[src/rtl/spi_arbiter_if.sv]
// spi_arbiter_if: bundles the requester-side and SPI-master-side signals of spi_arbiter.
//   slave  modport : used by the arbiter. It takes requests and the master's status, and
//                    drives grants, responses, master controls and chip selects.
//   master modport : the opposite view, for whatever drives the requests and models the master.
// Signals:
//   req / req_tx_data / req_slave_sel  per-requester request level, tx byte, target slave
//   gnt / rsp_valid                    one-hot grant and response pulses
//   rsp_rx_data / rsp_err              received byte and timeout flag
//   busy                               arbiter is not idle
//   m_start / m_tx_data                controls to the SPI master
//   m_rx_data / m_done / m_ss_n        status from the SPI master
//   ss_n_out                           active-low chip selects to the pads
interface spi_arbiter_if #(
    parameter int unsigned NUM_REQ    = 4,
    parameter int unsigned NUM_SLAVES = 4,
    parameter int unsigned SEL_W      = 2
);
    logic [NUM_REQ-1:0]       req;
    logic [NUM_REQ*8-1:0]     req_tx_data;
    logic [NUM_REQ*SEL_W-1:0] req_slave_sel;
    logic [NUM_REQ-1:0]       gnt;
    logic [NUM_REQ-1:0]       rsp_valid;
    logic [7:0]               rsp_rx_data;
    logic                     rsp_err;
    logic                     busy;
    logic                     m_start;
    logic [7:0]               m_tx_data;
    logic [7:0]               m_rx_data;
    logic                     m_done;
    logic                     m_ss_n;
    logic [NUM_SLAVES-1:0]    ss_n_out;

    modport slave (
        input  req, req_tx_data, req_slave_sel, m_rx_data, m_done, m_ss_n,
        output gnt, rsp_valid, rsp_rx_data, rsp_err, busy, m_start, m_tx_data, ss_n_out
    );

    modport master (
        output req, req_tx_data, req_slave_sel, m_rx_data, m_done, m_ss_n,
        input  gnt, rsp_valid, rsp_rx_data, rsp_err, busy, m_start, m_tx_data, ss_n_out
    );
endinterface

[src/rtl/spi_arbiter.sv]
// spi_arbiter: round-robin sharing of one SPI master between NUM_REQ requesters.
// Each transaction moves one byte. The arbiter latches the winner's tx byte and slave
// index, pulses m_start, waits for m_done, returns the received byte to the owner and
// routes the master's ss_n onto the owner's chip-select line.
// Ports:
//   clk   system clock
//   rst   asynchronous active-high reset
//   bus   spi_arbiter_if.slave (requests, grants, responses, master link, chip selects)
// Optional feature: define SPI_ARB_TIMEOUT_EN to abort a WAIT lasting TIMEOUT_CYCLES
// cycles with rsp_err=1 and rsp_rx_data=8'h00. Without it WAIT never times out and
// rsp_err is tied to 0.
module spi_arbiter #(
    parameter int unsigned NUM_REQ        = 4,
    parameter int unsigned NUM_SLAVES     = 4,
    parameter int unsigned SEL_W          = 2,
    parameter int unsigned TIMEOUT_CYCLES = 64
) (
    input logic              clk,
    input logic              rst,
    spi_arbiter_if.slave     bus
);

    localparam int unsigned IDX_W = (NUM_REQ > 1) ? $clog2(NUM_REQ) : 1;

    typedef enum logic [1:0] {
        StIdle,
        StStart,
        StWait,
        StResp
    } state_e;

    state_e             state_q, state_d;
    logic [IDX_W-1:0]   owner_q, owner_d;
    logic [IDX_W-1:0]   last_grant_q, last_grant_d;
    logic [SEL_W-1:0]   owner_sel_q, owner_sel_d;
    logic [7:0]         m_tx_data_q, m_tx_data_d;
    logic [7:0]         rsp_rx_data_q, rsp_rx_data_d;
    logic [NUM_REQ-1:0] gnt_q, gnt_d;
    logic [NUM_REQ-1:0] rsp_valid_q, rsp_valid_d;
    logic               m_start_q, m_start_d;
    logic               busy_q, busy_d;

    logic [IDX_W-1:0]   cand;
    logic [IDX_W-1:0]   win;
    logic               win_valid;
    logic [7:0]         win_tx;
    logic [SEL_W-1:0]   win_sel;
    logic [NUM_SLAVES-1:0] ss_n;

`ifdef SPI_ARB_TIMEOUT_EN
    localparam int unsigned CNT_W = $clog2(TIMEOUT_CYCLES + 1);
    logic [CNT_W-1:0]   cnt_q, cnt_d;
    logic               rsp_err_q, rsp_err_d;
`else
    logic               unused_timeout;
    assign unused_timeout = (TIMEOUT_CYCLES != 0);
`endif

    // Round-robin pick. The scan runs from lowest to highest priority, so the last hit
    // wins; priority order is last_grant+1, last_grant+2, ... with wrap-around.
    always_comb begin
        cand      = '0;
        win       = '0;
        win_valid = 1'b0;
        for (int unsigned k = 0; k < NUM_REQ; k++) begin
            cand = IDX_W'((32'(last_grant_q) + NUM_REQ - k) % NUM_REQ);
            if (bus.req[cand]) begin
                win       = cand;
                win_valid = 1'b1;
            end
        end
        win_tx  = '0;
        win_sel = '0;
        for (int unsigned i = 0; i < NUM_REQ; i++) begin
            if (win == IDX_W'(i)) begin
                win_tx  = bus.req_tx_data[i*8 +: 8];
                win_sel = bus.req_slave_sel[i*SEL_W +: SEL_W];
            end
        end
    end

    always_comb begin
        state_d       = state_q;
        owner_d       = owner_q;
        last_grant_d  = last_grant_q;
        owner_sel_d   = owner_sel_q;
        m_tx_data_d   = m_tx_data_q;
        rsp_rx_data_d = rsp_rx_data_q;
        gnt_d         = '0;
        rsp_valid_d   = '0;
        m_start_d     = 1'b0;
`ifdef SPI_ARB_TIMEOUT_EN
        cnt_d         = cnt_q;
        rsp_err_d     = rsp_err_q;
`endif

        case (state_q)
            StIdle: begin
                if (win_valid) begin
                    owner_d     = win;
                    owner_sel_d = win_sel;
                    m_tx_data_d = win_tx;
                    gnt_d       = NUM_REQ'(1) << win;
                    // m_start rises together with gnt so both are seen in START.
                    m_start_d   = 1'b1;
                    state_d     = StStart;
                end
            end
            StStart: begin
                state_d = StWait;
`ifdef SPI_ARB_TIMEOUT_EN
                cnt_d   = '0;
`endif
            end
            StWait: begin
                if (bus.m_done) begin
                    rsp_rx_data_d = bus.m_rx_data;
                    rsp_valid_d   = NUM_REQ'(1) << owner_q;
                    state_d       = StResp;
`ifdef SPI_ARB_TIMEOUT_EN
                    rsp_err_d     = 1'b0;
                end else if (cnt_q == CNT_W'(TIMEOUT_CYCLES - 1)) begin
                    // This is the TIMEOUT_CYCLES-th WAIT cycle without m_done.
                    rsp_rx_data_d = 8'h00;
                    rsp_err_d     = 1'b1;
                    rsp_valid_d   = NUM_REQ'(1) << owner_q;
                    state_d       = StResp;
                end else begin
                    cnt_d = cnt_q + 1'b1;
`endif
                end
            end
            StResp: begin
                last_grant_d = owner_q;
                state_d      = StIdle;
            end
            default: state_d = StIdle;
        endcase

        busy_d = (state_d != StIdle);
    end

    always_ff @(posedge clk or posedge rst) begin
        if (rst) begin
            state_q       <= StIdle;
            owner_q       <= '0;
            last_grant_q  <= IDX_W'(NUM_REQ - 1);
            owner_sel_q   <= '0;
            m_tx_data_q   <= 8'h00;
            rsp_rx_data_q <= 8'h00;
            gnt_q         <= '0;
            rsp_valid_q   <= '0;
            m_start_q     <= 1'b0;
            busy_q        <= 1'b0;
        end else begin
            state_q       <= state_d;
            owner_q       <= owner_d;
            last_grant_q  <= last_grant_d;
            owner_sel_q   <= owner_sel_d;
            m_tx_data_q   <= m_tx_data_d;
            rsp_rx_data_q <= rsp_rx_data_d;
            gnt_q         <= gnt_d;
            rsp_valid_q   <= rsp_valid_d;
            m_start_q     <= m_start_d;
            busy_q        <= busy_d;
        end
    end

`ifdef SPI_ARB_TIMEOUT_EN
    always_ff @(posedge clk or posedge rst) begin
        if (rst) begin
            cnt_q     <= '0;
            rsp_err_q <= 1'b0;
        end else begin
            cnt_q     <= cnt_d;
            rsp_err_q <= rsp_err_d;
        end
    end
    assign bus.rsp_err = rsp_err_q;
`else
    assign bus.rsp_err = 1'b0;
`endif

    // Chip-select demux is combinational so ss_n tracks the master without a cycle lag.
    // An out-of-range owner_sel matches no line, leaving every select high.
    always_comb begin
        ss_n = '1;
        if (state_q != StIdle) begin
            for (int unsigned k = 0; k < NUM_SLAVES; k++) begin
                if (owner_sel_q == SEL_W'(k)) begin
                    ss_n[k] = bus.m_ss_n;
                end
            end
        end
    end

    assign bus.gnt         = gnt_q;
    assign bus.rsp_valid   = rsp_valid_q;
    assign bus.rsp_rx_data = rsp_rx_data_q;
    assign bus.busy        = busy_q;
    assign bus.m_start     = m_start_q;
    assign bus.m_tx_data   = m_tx_data_q;
    assign bus.ss_n_out    = ss_n;

endmodule
[src/flat_wrapper.sv]
// flat-port wrapper written by rule: the top's interface ports become plain ports
module spi_arbiter_flat 
#(
    parameter int unsigned NUM_REQ        = 4,
    parameter int unsigned NUM_SLAVES     = 4,
    parameter int unsigned SEL_W          = 2,
    parameter int unsigned TIMEOUT_CYCLES = 64
)
  (clk, rst, bus_req, bus_req_tx_data, bus_req_slave_sel, bus_m_rx_data, bus_m_done, bus_m_ss_n, bus_gnt, bus_rsp_valid, bus_rsp_rx_data, bus_rsp_err, bus_busy, bus_m_start, bus_m_tx_data, bus_ss_n_out);
  spi_arbiter_if #(.NUM_REQ(NUM_REQ), .NUM_SLAVES(NUM_SLAVES), .SEL_W(SEL_W)) bus_i ();
  input logic clk;
  input logic rst;
  input wire logic [$bits(bus_i.req)-1:0] bus_req;
  input wire logic [$bits(bus_i.req_tx_data)-1:0] bus_req_tx_data;
  input wire logic [$bits(bus_i.req_slave_sel)-1:0] bus_req_slave_sel;
  input wire logic [$bits(bus_i.m_rx_data)-1:0] bus_m_rx_data;
  input wire logic [$bits(bus_i.m_done)-1:0] bus_m_done;
  input wire logic [$bits(bus_i.m_ss_n)-1:0] bus_m_ss_n;
  output wire logic [$bits(bus_i.gnt)-1:0] bus_gnt;
  output wire logic [$bits(bus_i.rsp_valid)-1:0] bus_rsp_valid;
  output wire logic [$bits(bus_i.rsp_rx_data)-1:0] bus_rsp_rx_data;
  output wire logic [$bits(bus_i.rsp_err)-1:0] bus_rsp_err;
  output wire logic [$bits(bus_i.busy)-1:0] bus_busy;
  output wire logic [$bits(bus_i.m_start)-1:0] bus_m_start;
  output wire logic [$bits(bus_i.m_tx_data)-1:0] bus_m_tx_data;
  output wire logic [$bits(bus_i.ss_n_out)-1:0] bus_ss_n_out;
  assign bus_i.req = bus_req;
  assign bus_i.req_tx_data = bus_req_tx_data;
  assign bus_i.req_slave_sel = bus_req_slave_sel;
  assign bus_i.m_rx_data = bus_m_rx_data;
  assign bus_i.m_done = bus_m_done;
  assign bus_i.m_ss_n = bus_m_ss_n;
  assign bus_gnt = bus_i.gnt;
  assign bus_rsp_valid = bus_i.rsp_valid;
  assign bus_rsp_rx_data = bus_i.rsp_rx_data;
  assign bus_rsp_err = bus_i.rsp_err;
  assign bus_busy = bus_i.busy;
  assign bus_m_start = bus_i.m_start;
  assign bus_m_tx_data = bus_i.m_tx_data;
  assign bus_ss_n_out = bus_i.ss_n_out;
  spi_arbiter #(.NUM_REQ(NUM_REQ), .NUM_SLAVES(NUM_SLAVES), .SEL_W(SEL_W), .TIMEOUT_CYCLES(TIMEOUT_CYCLES)) u_core (.clk(clk), .rst(rst), .bus(bus_i));
endmodule
[config.mk]
export PLATFORM = asap7
export DESIGN_NAME = spi_arbiter_flat
export DESIGN_NICKNAME = d
export VERILOG_FILES = /design/src/rtl/spi_arbiter_if.sv /design/src/rtl/spi_arbiter.sv /design/src/flat_wrapper.sv
export SDC_FILE = /design/constraint.sdc
export NUM_CORES = 1
export LEC_CHECK = 0
export BUFFER_PORTS_ARGS = -buffer_cell BUFx3_ASAP7_75t_R
export CORE_MARGIN = 2
export CORE_UTILIZATION = 55
export CORNER = TC
export CTS_BUF_LIST = BUFx2_ASAP7_75t_R BUFx4_ASAP7_75t_R BUFx8_ASAP7_75t_R
export CTS_CLUSTER_SIZE = 12
export DETAILED_ROUTE_END_ITERATION = 7
export MAX_ROUTING_LAYER = M5
export PLACE_DENSITY = 0.89
export SYNTH_ARGS = -nofsm -noshare
export SYNTH_HDL_FRONTEND = slang
export SYNTH_SLANG_ARGS = --single-unit
[constraint.sdc]
# times in ps, capacitances in fF
create_clock -name clk -period 750 [get_ports clk]
set_input_delay 37.5 -clock clk [delete_from_list [all_inputs] [get_ports clk]]
set_output_delay 37.5 -clock clk [all_outputs]
set_load 3 [all_outputs]
[asap7_excerpts/config.mk]
# Some lines of asap7/config.mk
# The design's config.mk overrides what is set with ?=.
export DONT_USE_CELLS          = *x1p*_ASAP7* *xp*_ASAP7*
export DONT_USE_CELLS          += SDF* ICG*
export PLACE_DENSITY ?= 0.60
export MIN_ROUTING_LAYER       ?= M2
export MIN_CLK_ROUTING_LAYER   ?= M4
export MAX_ROUTING_LAYER       ?= M7
[asap7_excerpts/tech.lef]
# Some lines of asap7/lef/asap7_tech_1x_201209.lef
LAYER M2
  TYPE ROUTING ;
  DIRECTION HORIZONTAL ;
  WIDTH 0.018 ;
  PITCH 0.045 0.036 ;
END M2
LAYER M3
  TYPE ROUTING ;
  DIRECTION VERTICAL ;
  PITCH 0.036 ;
  WIDTH 0.018 ;
END M3
LAYER M4
  TYPE ROUTING ;
  DIRECTION HORIZONTAL ;
  PITCH 0.048 ;
  WIDTH 0.024 ;
END M4
LAYER M5
  TYPE ROUTING ;
  DIRECTION VERTICAL ;
  PITCH 0.048 ;
  WIDTH 0.024 ;
END M5
LAYER M6
  TYPE ROUTING ;
  DIRECTION HORIZONTAL ;
  PITCH 0.064 ;
  WIDTH 0.032 ;
END M6
LAYER M7
  TYPE ROUTING ;
  DIRECTION VERTICAL ;
  PITCH 0.064 ;
  WIDTH 0.032 ;
  TYPE ROUTING ;
  DIRECTION VERTICAL ;
END M7
# Some lines of asap7/lef/asap7sc7p5t_28_R_1x_220121a.lef
SITE asap7sc7p5t
  CLASS CORE ;
  SIZE 0.054 BY 0.270 ;
END asap7sc7p5t
[asap7_excerpts/setRC.tcl]
# Some lines of asap7/setRC.tcl
# Resistance in kohm and capacitance in fF, per um of wire. Final timing uses extracted values instead.
set_layer_rc -layer M2 -resistance 4.62311E-02 -capacitance 1.84542E-01
set_layer_rc -layer M3 -resistance 3.63251E-02 -capacitance 1.53955E-01
set_layer_rc -layer M4 -resistance 2.03083E-02 -capacitance 1.89434E-01
set_layer_rc -layer M5 -resistance 1.93005E-02 -capacitance 1.71593E-01
set_layer_rc -layer M6 -resistance 1.18619E-02 -capacitance 1.76146E-01
set_layer_rc -layer M7 -resistance 1.25311E-02 -capacitance 1.47030E-01
set_wire_rc -signal -resistance 3.23151E-02 -capacitance 1.73323E-01
set_wire_rc -clock -resistance 5.13971E-02 -capacitance 1.44549E-01
[asap7_excerpts/cells.lib]
/* An excerpt, not the whole library; the values are those that the flow read. It holds, for a
   selection of cell families, the type with the most instances after synthesis. Some cells of the
   worst setup path after layout are included. Some of that path's arcs have their delay table, in
   full. All files have the units and conditions of the first. Everything else is left out. */
/* asap7/lib/NLDM/asap7sc7p5t_INVBUF_RVT_TT_nldm_220122.lib.gz */
library (asap7sc7p5t_INVBUF_RVT_TT_nldm_211120) {
  delay_model : table_lookup;
  capacitive_load_unit (1,ff);
  leakage_power_unit : "1pW";
  time_unit : "1ps";
  voltage_unit : "1V";
  nom_temperature : 25;
  nom_voltage : 0.7;
  operating_conditions (PVT_0P7V_25C) {
    process : 1;
    temperature : 25;
    voltage : 0.7;
  }
  cell (INVx1_ASAP7_75t_R) {
    area : 0.04374;
    leakage_power () {
      value : 51.1588;
    }
    pin (Y) {
      direction : output;
      function : "!A";
    }
    pin (A) {
      direction : input;
      capacitance : 0.619928;
      rise_capacitance : 0.619928;
      fall_capacitance : 0.619647;
    }
  }
}
/* asap7/lib/NLDM/asap7sc7p5t_SEQ_RVT_TT_nldm_220123.lib */
library (asap7sc7p5t_SEQ_RVT_TT_nldm_220123) {
  lu_table_template (delay_template_7x7) {
    variable_1 : input_net_transition;
    variable_2 : total_output_net_capacitance;
  }
  cell (DFFASRHQNx1_ASAP7_75t_R) {
    area : 0.37908;
    leakage_power () {
      value : 288.555;
    }
    pin (QN) {
      direction : output;
      function : "IQN";
      timing () {
        related_pin : "CLK";
        timing_sense : non_unate;
        timing_type : rising_edge;
        cell_fall (delay_template_7x7) {
          index_1 ("5, 10, 20, 40, 80, 160, 320");
          index_2 ("0.72, 1.44, 2.88, 5.76, 11.52, 23.04, 46.08");
          values ( \
            "52.3163, 58.133, 67.2161, 80.6453, 102.26, 141.037, 216.121", \
            "54.0278, 59.8579, 68.9454, 82.3745, 103.994, 142.767, 217.848", \
            "57.3852, 63.2169, 72.3062, 85.7377, 107.359, 146.133, 221.215", \
            "63.0432, 68.8819, 77.9739, 91.4094, 113.046, 151.79, 226.828", \
            "71.2421, 77.1001, 86.1947, 99.6339, 121.274, 160.028, 235.072", \
            "82.509, 88.3227, 97.4044, 110.844, 132.466, 171.227, 246.26", \
            "97.6352, 103.419, 112.47, 125.896, 147.549, 186.348, 261.403" \
          );
        }
      }
    }
    pin (CLK) {
      direction : input;
      capacitance : 0.462899;
      rise_capacitance : 0.462899;
      fall_capacitance : 0.461096;
    }
    pin (D) {
      direction : input;
      capacitance : 0.561679;
      rise_capacitance : 0.561679;
      fall_capacitance : 0.558755;
    }
    pin (RESETN) {
      direction : input;
      capacitance : 0.73979;
      rise_capacitance : 0.73979;
      fall_capacitance : 0.737324;
    }
    pin (SETN) {
      direction : input;
      capacitance : 1.07945;
      rise_capacitance : 1.07724;
      fall_capacitance : 1.07945;
    }
    ff (IQN,IQNN) {
      clear : "!SETN";
      clocked_on : "CLK";
      next_state : "!D";
      preset : "!RESETN";
    }
  }
}
/* asap7/lib/NLDM/asap7sc7p5t_SIMPLE_RVT_TT_nldm_211120.lib.gz */
library (asap7sc7p5t_SIMPLE_RVT_TT_nldm_211120) {
  lu_table_template (delay_template_7x7_x1) {
    variable_1 : input_net_transition;
    variable_2 : total_output_net_capacitance;
  }
  cell (AND2x2_ASAP7_75t_R) {
    area : 0.08748;
    leakage_power () {
      value : 149.786;
    }
    pin (Y) {
      direction : output;
      function : "(A * B)";
    }
    pin (A) {
      direction : input;
      capacitance : 0.483326;
      rise_capacitance : 0.483326;
      fall_capacitance : 0.470103;
    }
    pin (B) {
      direction : input;
      capacitance : 0.526322;
      rise_capacitance : 0.526025;
      fall_capacitance : 0.526322;
    }
  }
  cell (NAND2x2_ASAP7_75t_R) {
    area : 0.1458;
    pin (Y) {
      direction : output;
      function : "(!A) + (!B)";
      timing () {
        related_pin : "A";
        timing_sense : negative_unate;
        timing_type : combinational;
        cell_rise (delay_template_7x7_x1) {
          index_1 ("5, 10, 20, 40, 80, 160, 320");
          index_2 ("1.44, 2.88, 5.76, 11.52, 23.04, 46.08, 92.16");
          values ( \
            "10.308, 13.3441, 19.0595, 30.568, 53.4593, 99.1586, 190.513", \
            "12.0015, 14.9962, 20.89, 32.3737, 55.2773, 100.898, 192.259", \
            "15.6461, 18.69, 24.5359, 36.0475, 58.9927, 104.532, 195.885", \
            "21.1904, 25.2834, 32.0861, 43.7188, 66.3631, 112.205, 203.298", \
            "28.903, 34.6813, 43.8463, 58.3173, 81.7271, 126.992, 217.873", \
            "40.2223, 47.9293, 60.3941, 80.5302, 110.895, 157.637, 248.58", \
            "56.9282, 67.1518, 84.3181, 111.403, 153.341, 214.891, 310.729" \
          );
        }
      }
    }
    pin (A) {
      direction : input;
      capacitance : 1.92205;
      rise_capacitance : 1.92205;
      fall_capacitance : 1.84754;
    }
    pin (B) {
      direction : input;
      capacitance : 2.03952;
      rise_capacitance : 2.03814;
      fall_capacitance : 2.03952;
    }
  }
}
After elaboration in Yosys (flattened, before gate mapping)
Cells that the tools add are included.
- output and inout bits: 31
- register bits: 34
- equal/unequal tests: 9
- magnitude comparators: 4
- muxes and demuxes: 38
- reductions and logical operators: 7
- shifts and indexed selects: 2
- $add $sub $neg: 4
- operators by type and width (kind ; count):
    $mux W8 ; 4
    $mux W2 ; 10
    $mux W4 ; 5
    $mux W1 ; 14
    $eq A2 B2 Y1 const B ; 6
    $lt A2 B3 Y1 const B ; 4
    $bmux W1 S2 ; 4
    $pmux W2 S4 ; 1
    $shl A1 B2 Y4 const A ; 2
    $eq A2 B1 Y1 const B ; 3
    $logic_not A2 Y1 ; 3
    $reduce_and A2 Y1 ; 2
    $reduce_bool A2 Y1 ; 2
    $sub A2 B2 Y2 const B ; 2
    $add A2 B1 Y2 const B ; 1
    $sub A2 B1 Y2 const B ; 1

Longest topological paths before layout
- word-level depth: 12
- gate-level depth with buffers: 8
- mapped depth without buffers: 6

Worst setup path before layout
No wires, ideal clock.
- path kind: register to register
- start: register u_core.last_grant_q[0]
- end: register u_core.m_tx_data_q[0], in the netlist u_core.bus.m_tx_data[0]
- buffers on the path: 1
- clock period less this slack: 253.5 ps
- stages on the path, launching flop included: 7
- slack: 496.5 ps
- arrival: 245.0 ps
- library setup time: 8.5 ps
- cell sequence: DFFASRHQNx1 -> AO21x1 -> OA222x2 -> OR2x2 -> BUFx6f -> AO221x1 -> OA211x2
- word-level cells in the longest chain between the ends: 12
- elaborated cells between the ends (all ways): 29
- those cells by class: add/sub: 4; eq/ne: 3; mux: 20; reduce/logical: 2
- ends and longest elaborated chain (what ; RTL line ; text):
    from (decl) ; spi_arbiter.sv:34 ; logic [IDX_W-1:0] last_grant_q, last_grant_d;
    from (signal assigned) ; spi_arbiter.sv:147 ; last_grant_q <= IDX_W'(NUM_REQ - 1);
    from (signal assigned) ; spi_arbiter.sv:158 ; last_grant_q <= last_grant_d;
    $add A2 B1 Y2 (*) ; spi_arbiter.sv:66 ; cand = IDX_W'((32'(last_grant_q) + NUM_REQ - k) % NUM_REQ);
    $sub A2 B1 Y2 / $bmux W1 S2 (equally long branches) ; spi_arbiter.sv:66, spi_arbiter.sv:67 ;
    $bmux W1 S2 / $mux W1 (equally long branches) ; spi_arbiter.sv:67 ; if (bus.req[cand]) begin
    $mux W1 (not written as such) / $mux W2 (equally long branches) ; spi_arbiter.sv:67 ;
    $mux W2 (3 in a row) ; spi_arbiter.sv:67 ;
    $logic_not A2 Y1 ; spi_arbiter.sv:75 ; if (win == IDX_W'(i)) begin
    $mux W8 (4 in a row) ; spi_arbiter.sv:75 ;
    to (signal assigned) ; spi_arbiter.sv:160 ; m_tx_data_q <= m_tx_data_d;
    to (decl) ; spi_arbiter.sv:36 ; logic [7:0] m_tx_data_q, m_tx_data_d;
Mark *: on every way between the ends. The rest lies on a longest branch, timed or not. The select of a mux whose other input is x is not followed.
A chain may end at the register's enable or synchronous reset.

Final worst setup path
- start: register u_core.state_q[0]
- end: register u_core.owner_sel_q[0]
- word-level cells in the longest chain between the ends: 2
- ends and longest elaborated chain (what ; RTL line ; text):
    from (decl) ; spi_arbiter.sv:32 ; state_e state_q, state_d;
    from (signal assigned) ; spi_arbiter.sv:145 ; state_q <= StIdle;
    from (signal assigned) ; spi_arbiter.sv:156 ; state_q <= state_d;
    $logic_not A2 Y1 ; spi_arbiter.sv:97 ; case (state_q)
    $reduce_and A2 Y1 (no line) ; - ;
    to (signal assigned) ; spi_arbiter.sv:159 ; owner_sel_q <= owner_sel_d;
    to (decl) ; spi_arbiter.sv:35 ; logic [SEL_W-1:0] owner_sel_q, owner_sel_d;
No other way between the ends.

Cells and area after synthesis, for the excerpt's cell types
- cells by type (cell type ; count ; area (um^2)):
    INVx1 ; 37 ; 1.618
    DFFASRHQNx1 ; 34 ; 12.889
    AND2x2 ; 21 ; 1.837
    NAND2x2 ; 2 ; 0.292
    types not in the excerpt (27) ; 100 ; 11.037
    all cells ; 194 ; 27.673

Slew, load and delay along the final worst setup path
Loads are pin plus wire capacitance. Wire resistance can move a delay away from a plain table lookup.
- path kind: register to register
- clock arrival at the launching flip-flop: 49.8 ps
- arc by arc (cell type ; arc ; edge in and out ; wire delay to the input (ps) ; slew at the input (ps) ; fanout ; load (fF) ; arc delay (ps)):
    DFFASRHQNx1 ; CLK->QN ; rise->fall ; 0.0 ; 28.2 ; 6 ; 6.06 ; 88.9
    AND2x4 ; B->Y ; fall->fall ; 0.8 ; 60.1 ; 9 ; 7.72 ; 39.1
    NAND2x2 ; A->Y ; fall->rise ; 0.5 ; 20.0 ; 4 ; 4.32 ; 21.5
    INVx3 ; A->Y ; rise->fall ; 0.5 ; 27.3 ; 13 ; 10.59 ; 21.9
    NAND2x2 ; A->Y ; fall->rise ; 1.2 ; 31.8 ; 12 ; 9.22 ; 35.7
    AO221x1 ; C->Y ; rise->rise ; 0.6 ; 50.9 ; 1 ; 0.66 ; 30.3
    OA211x2 ; C->Y ; rise->rise ; 0.1 ; 14.0 ; 1 ; 0.63 ; 26.7
- arrival: 317.6 ps
- required time: 783.0 ps
- slack: 465.4 ps

==> flow_metrics.env <==
export IMPL_synth_seq_area_share_pct=46.6
export IMPL_synth_largest_area_cell="DFFASRHQNx1"
export IMPL_ctsHoldBuffers=0
export IMPL_dp_hpwl_um=550
export IMPL_crit_chain="AND2x4, NAND2x2, INVx3, NAND2x2, AO221x1, OA211x2"
export IMPL_final_period_utilization_pct=37.9
export IMPL_cts_sinks=34
export IMPL_path_common_cell="NAND2x2"
export IMPL_wl_per_cell_um=1.89
export IMPL_cp_required_ps=783
export IMPL_cp_top_family="simple AND/OR/NAND/NOR gates"
export IMPL_worst_pin_slew_ps=102
export IMPL_cts_buffers=5
export IMPL_worst_clock_skew_ps=4.63
export IMPL_pre_cts_ws_ps=466
export IMPL_viasPerCell=6.15
export IMPL_diodes=0
export IMPL_rr_startpoint="u_core.state_q[0]"
export IMPL_layout_nets=364
export IMPL_final_core_util_pct=79.2
export IMPL_start_util_pct=58.4
export IMPL_synthCells=194
export IMPL_multiInputGateArea_um2=11.9
export IMPL_drc=0
export IMPL_clk_latency_ps=51
export IMPL_fin_crit_ps=285
export IMPL_ys_types=31
export IMPL_fillers=232
export IMPL_rsz0062_at_grt="no"
export IMPL_r2r_slack_ps=465
export IMPL_syn_area_um2=27.7
export IMPL_synthTopCellsByArea="DFFASRHQNx1 47%, AO221x1 11%, AND2x2 6.6%"
export IMPL_power_leakage_uw=0.0271
export IMPL_vias=2197
export IMPL_ir_drop_uv=1590
export IMPL_die_x_um=11.1
export IMPL_setup_viol=0
export IMPL_gp_congestion=0.573
export IMPL_hold_violations=0
export IMPL_critPathLaunchType="flip-flop"
export IMPL_synth_seq_cells=34
export IMPL_grt_use_total_pct=8.69
export IMPL_drive_gt1_share_pct=49.8
export IMPL_dr_first_iter_drc_count=95
export IMPL_ant_nets=0
export IMPL_grt_max_degree=35
export IMPL_setup_tns_final_ps=0
export IMPL_top_level_ports=87
export IMPL_htreeDepth=2
export IMPL_slew_violations=0
export IMPL_post_cts_setup_buffers=0
export IMPL_endpoint_kind="flip-flop"
export IMPL_cts_clk_slew_worst_paths_ps=31
export IMPL_max_stage_delay_ps=89
export IMPL_cts_max_path_buffers=2
export IMPL_grt_pass1_wl_um=1030
export IMPL_yosys_area_top_type_share_pct=46.6
export IMPL_cpMaxStageDelayCell="DFFASRHQNx1"
export IMPL_hold_class="input pin to asynchronous set/reset pin"
export IMPL_ff2ff_path_depth=6
export IMPL_dieArea_um2=123
export IMPL_drv_cap=0
export IMPL_hold_slack_ps=15.0
export IMPL_io_buffers=85
export IMPL_crit_type="flip-flop to flip-flop"
export IMPL_rr_endpoint="u_core.owner_sel_q[0]"
export IMPL_worst_path_buf_inv=1
export IMPL_syn_avg_cell_area_um2=0.143
export IMPL_fp_dieH_um=11.1
export IMPL_clock_fmax_mhz=3510
export IMPL_wirelength_um=676
export IMPL_ctsResizeCount=0
export IMPL_relSlewSlack_pct=68.1
export IMPL_status="complete, no violations"
export IMPL_powerDensity_nw_per_um2=7620
export IMPL_crit_fanout=13
export IMPL_cts_tree="done"
export IMPL_drt_pass1_iterations=4
export IMPL_clock_root_buffer="BUFx2"
export IMPL_finalWorstSetupSlack_ps=465
export IMPL_areaGrowthSynthToFinish_pct=35.6
export IMPL_grt_pass1_vias=2072
export IMPL_regArea_um2=12.9
export IMPL_cp_arrival_ps=318
export IMPL_yosys_warnings=1
export IMPL_row_count=25
export IMPL_overflow=0
export IMPL_placed_area_um2=37.0
export IMPL_core_area_um2=47.4
export IMPL_final_area_um2=37.5
-- layout make-up --
type	count	share of cell area, %
clock buffers	6	1.44
well taps	50	3.89
multi-input cells	108	31.7
repair buffers	86	20.0
inverters	38	4.51
tie cells	35	4.08
flip-flops and latches	34	34.3
-- sequential cells by signal (all words and copies together), names as in the netlist --
register / flops
u_core.bus.rsp_valid: 4
u_core.state_q: 2
u_core.bus.m_start: 1
u_core.bus.rsp_rx_data: 8
u_core.bus.gnt: 4
u_core.owner_sel_q: 2
u_core.bus.m_tx_data: 8
u_core.owner_q: 2
u_core.bus.busy: 1
u_core.last_grant_q: 2
-- tightest hold or removal path, stage by stage --
cell and delay [ps]:
BUFx3 14, INVx1 7, BUFx3 48
-- synthesized netlist by cell type (all sizes together) --
library cell / n
AOI21: 1
NAND2: 6
AO221: 20
OR2: 10
INV: 38
XOR2: 1
AND2: 22
OA21: 11
AND3: 6
BUF: 12
TIELO: 1
DFFASRHQN: 34
OA211: 10
OR3: 2
NAND3: 2
OAI21: 1
NOR2: 5
AO21: 4
AOI22: 1
TIEHI: 1
OR4: 5
OA222: 1
-- worst max path at each step --
stage                         endpoint  depth (start not counted)                   start  slack (ps)
2_1_floorplan  u_core.bus.m_tx_data[0]                          6  u_core.last_grant_q[0]         496
3_3_place_gp     u_core.owner_sel_q[0]                          6              bus_req[1]         469
3_5_place_dp     u_core.owner_sel_q[0]                          6              bus_req[1]         466
4_1_cts          u_core.owner_sel_q[0]                          6       u_core.state_q[0]         467
5_1_grt          u_core.owner_sel_q[0]                          6       u_core.state_q[0]         457
6_report         u_core.owner_sel_q[0]                          6       u_core.state_q[0]         465
-- power breakdown --
part           total (uW)  internal (uW)  switching [uW]
combinational         158           77.8            80.2
sequential            100           86.0            14.5
clock                27.6           11.3            16.3
-- cells by family (layout without fill, tap and decap cells) --
group / Yosys count / in the layout / share of synthesized area, %
AOI/OAI and AO/OA: 49 / 49 / 22.1
xor gates and xnor gates: 1 / 1 / 0.580
buffers and inverters: 50 / 130 / 10.1
DFF: 34 / 34 / 46.6
other: 2 / 35 / 0.316
and+or+nand+nor: 58 / 58 / 20.3
-- through the flow --
step / power, uW / instances
after CTS: 287 / 357
final: 286 / 357
after global placement: 258 / 351
after detailed placement: 261 / 351
after floorplan: 222 / 227
after global routing: 297 / 357
-- layer usage --
layer	GRT usage [%]	up-vias	wire length, um
M1	-	842	-
M2	12.4	1102	208
M3	12.6	188	305
M4	2.38	65	68
M5	5.70	0	94
M6	-	0	0
M7	-	-	0
-- cells in the final DEF (no fill, tap or decap), drive strengths merged, types with 10 or more instances in the layout --
| cell | Yosys | layout |
|---|---|---|
| BUF | 12 | 92 |
| INV | 38 | 38 |
| DFFASRHQN | 34 | 34 |
| TIEHI | 1 | 34 |
| AND2 | 22 | 22 |
| AO221 | 20 | 20 |
| OA21 | 11 | 11 |
| OR2 | 10 | 10 |
| OA211 | 10 | 10 |
Power figures use the tool's default switching activity.
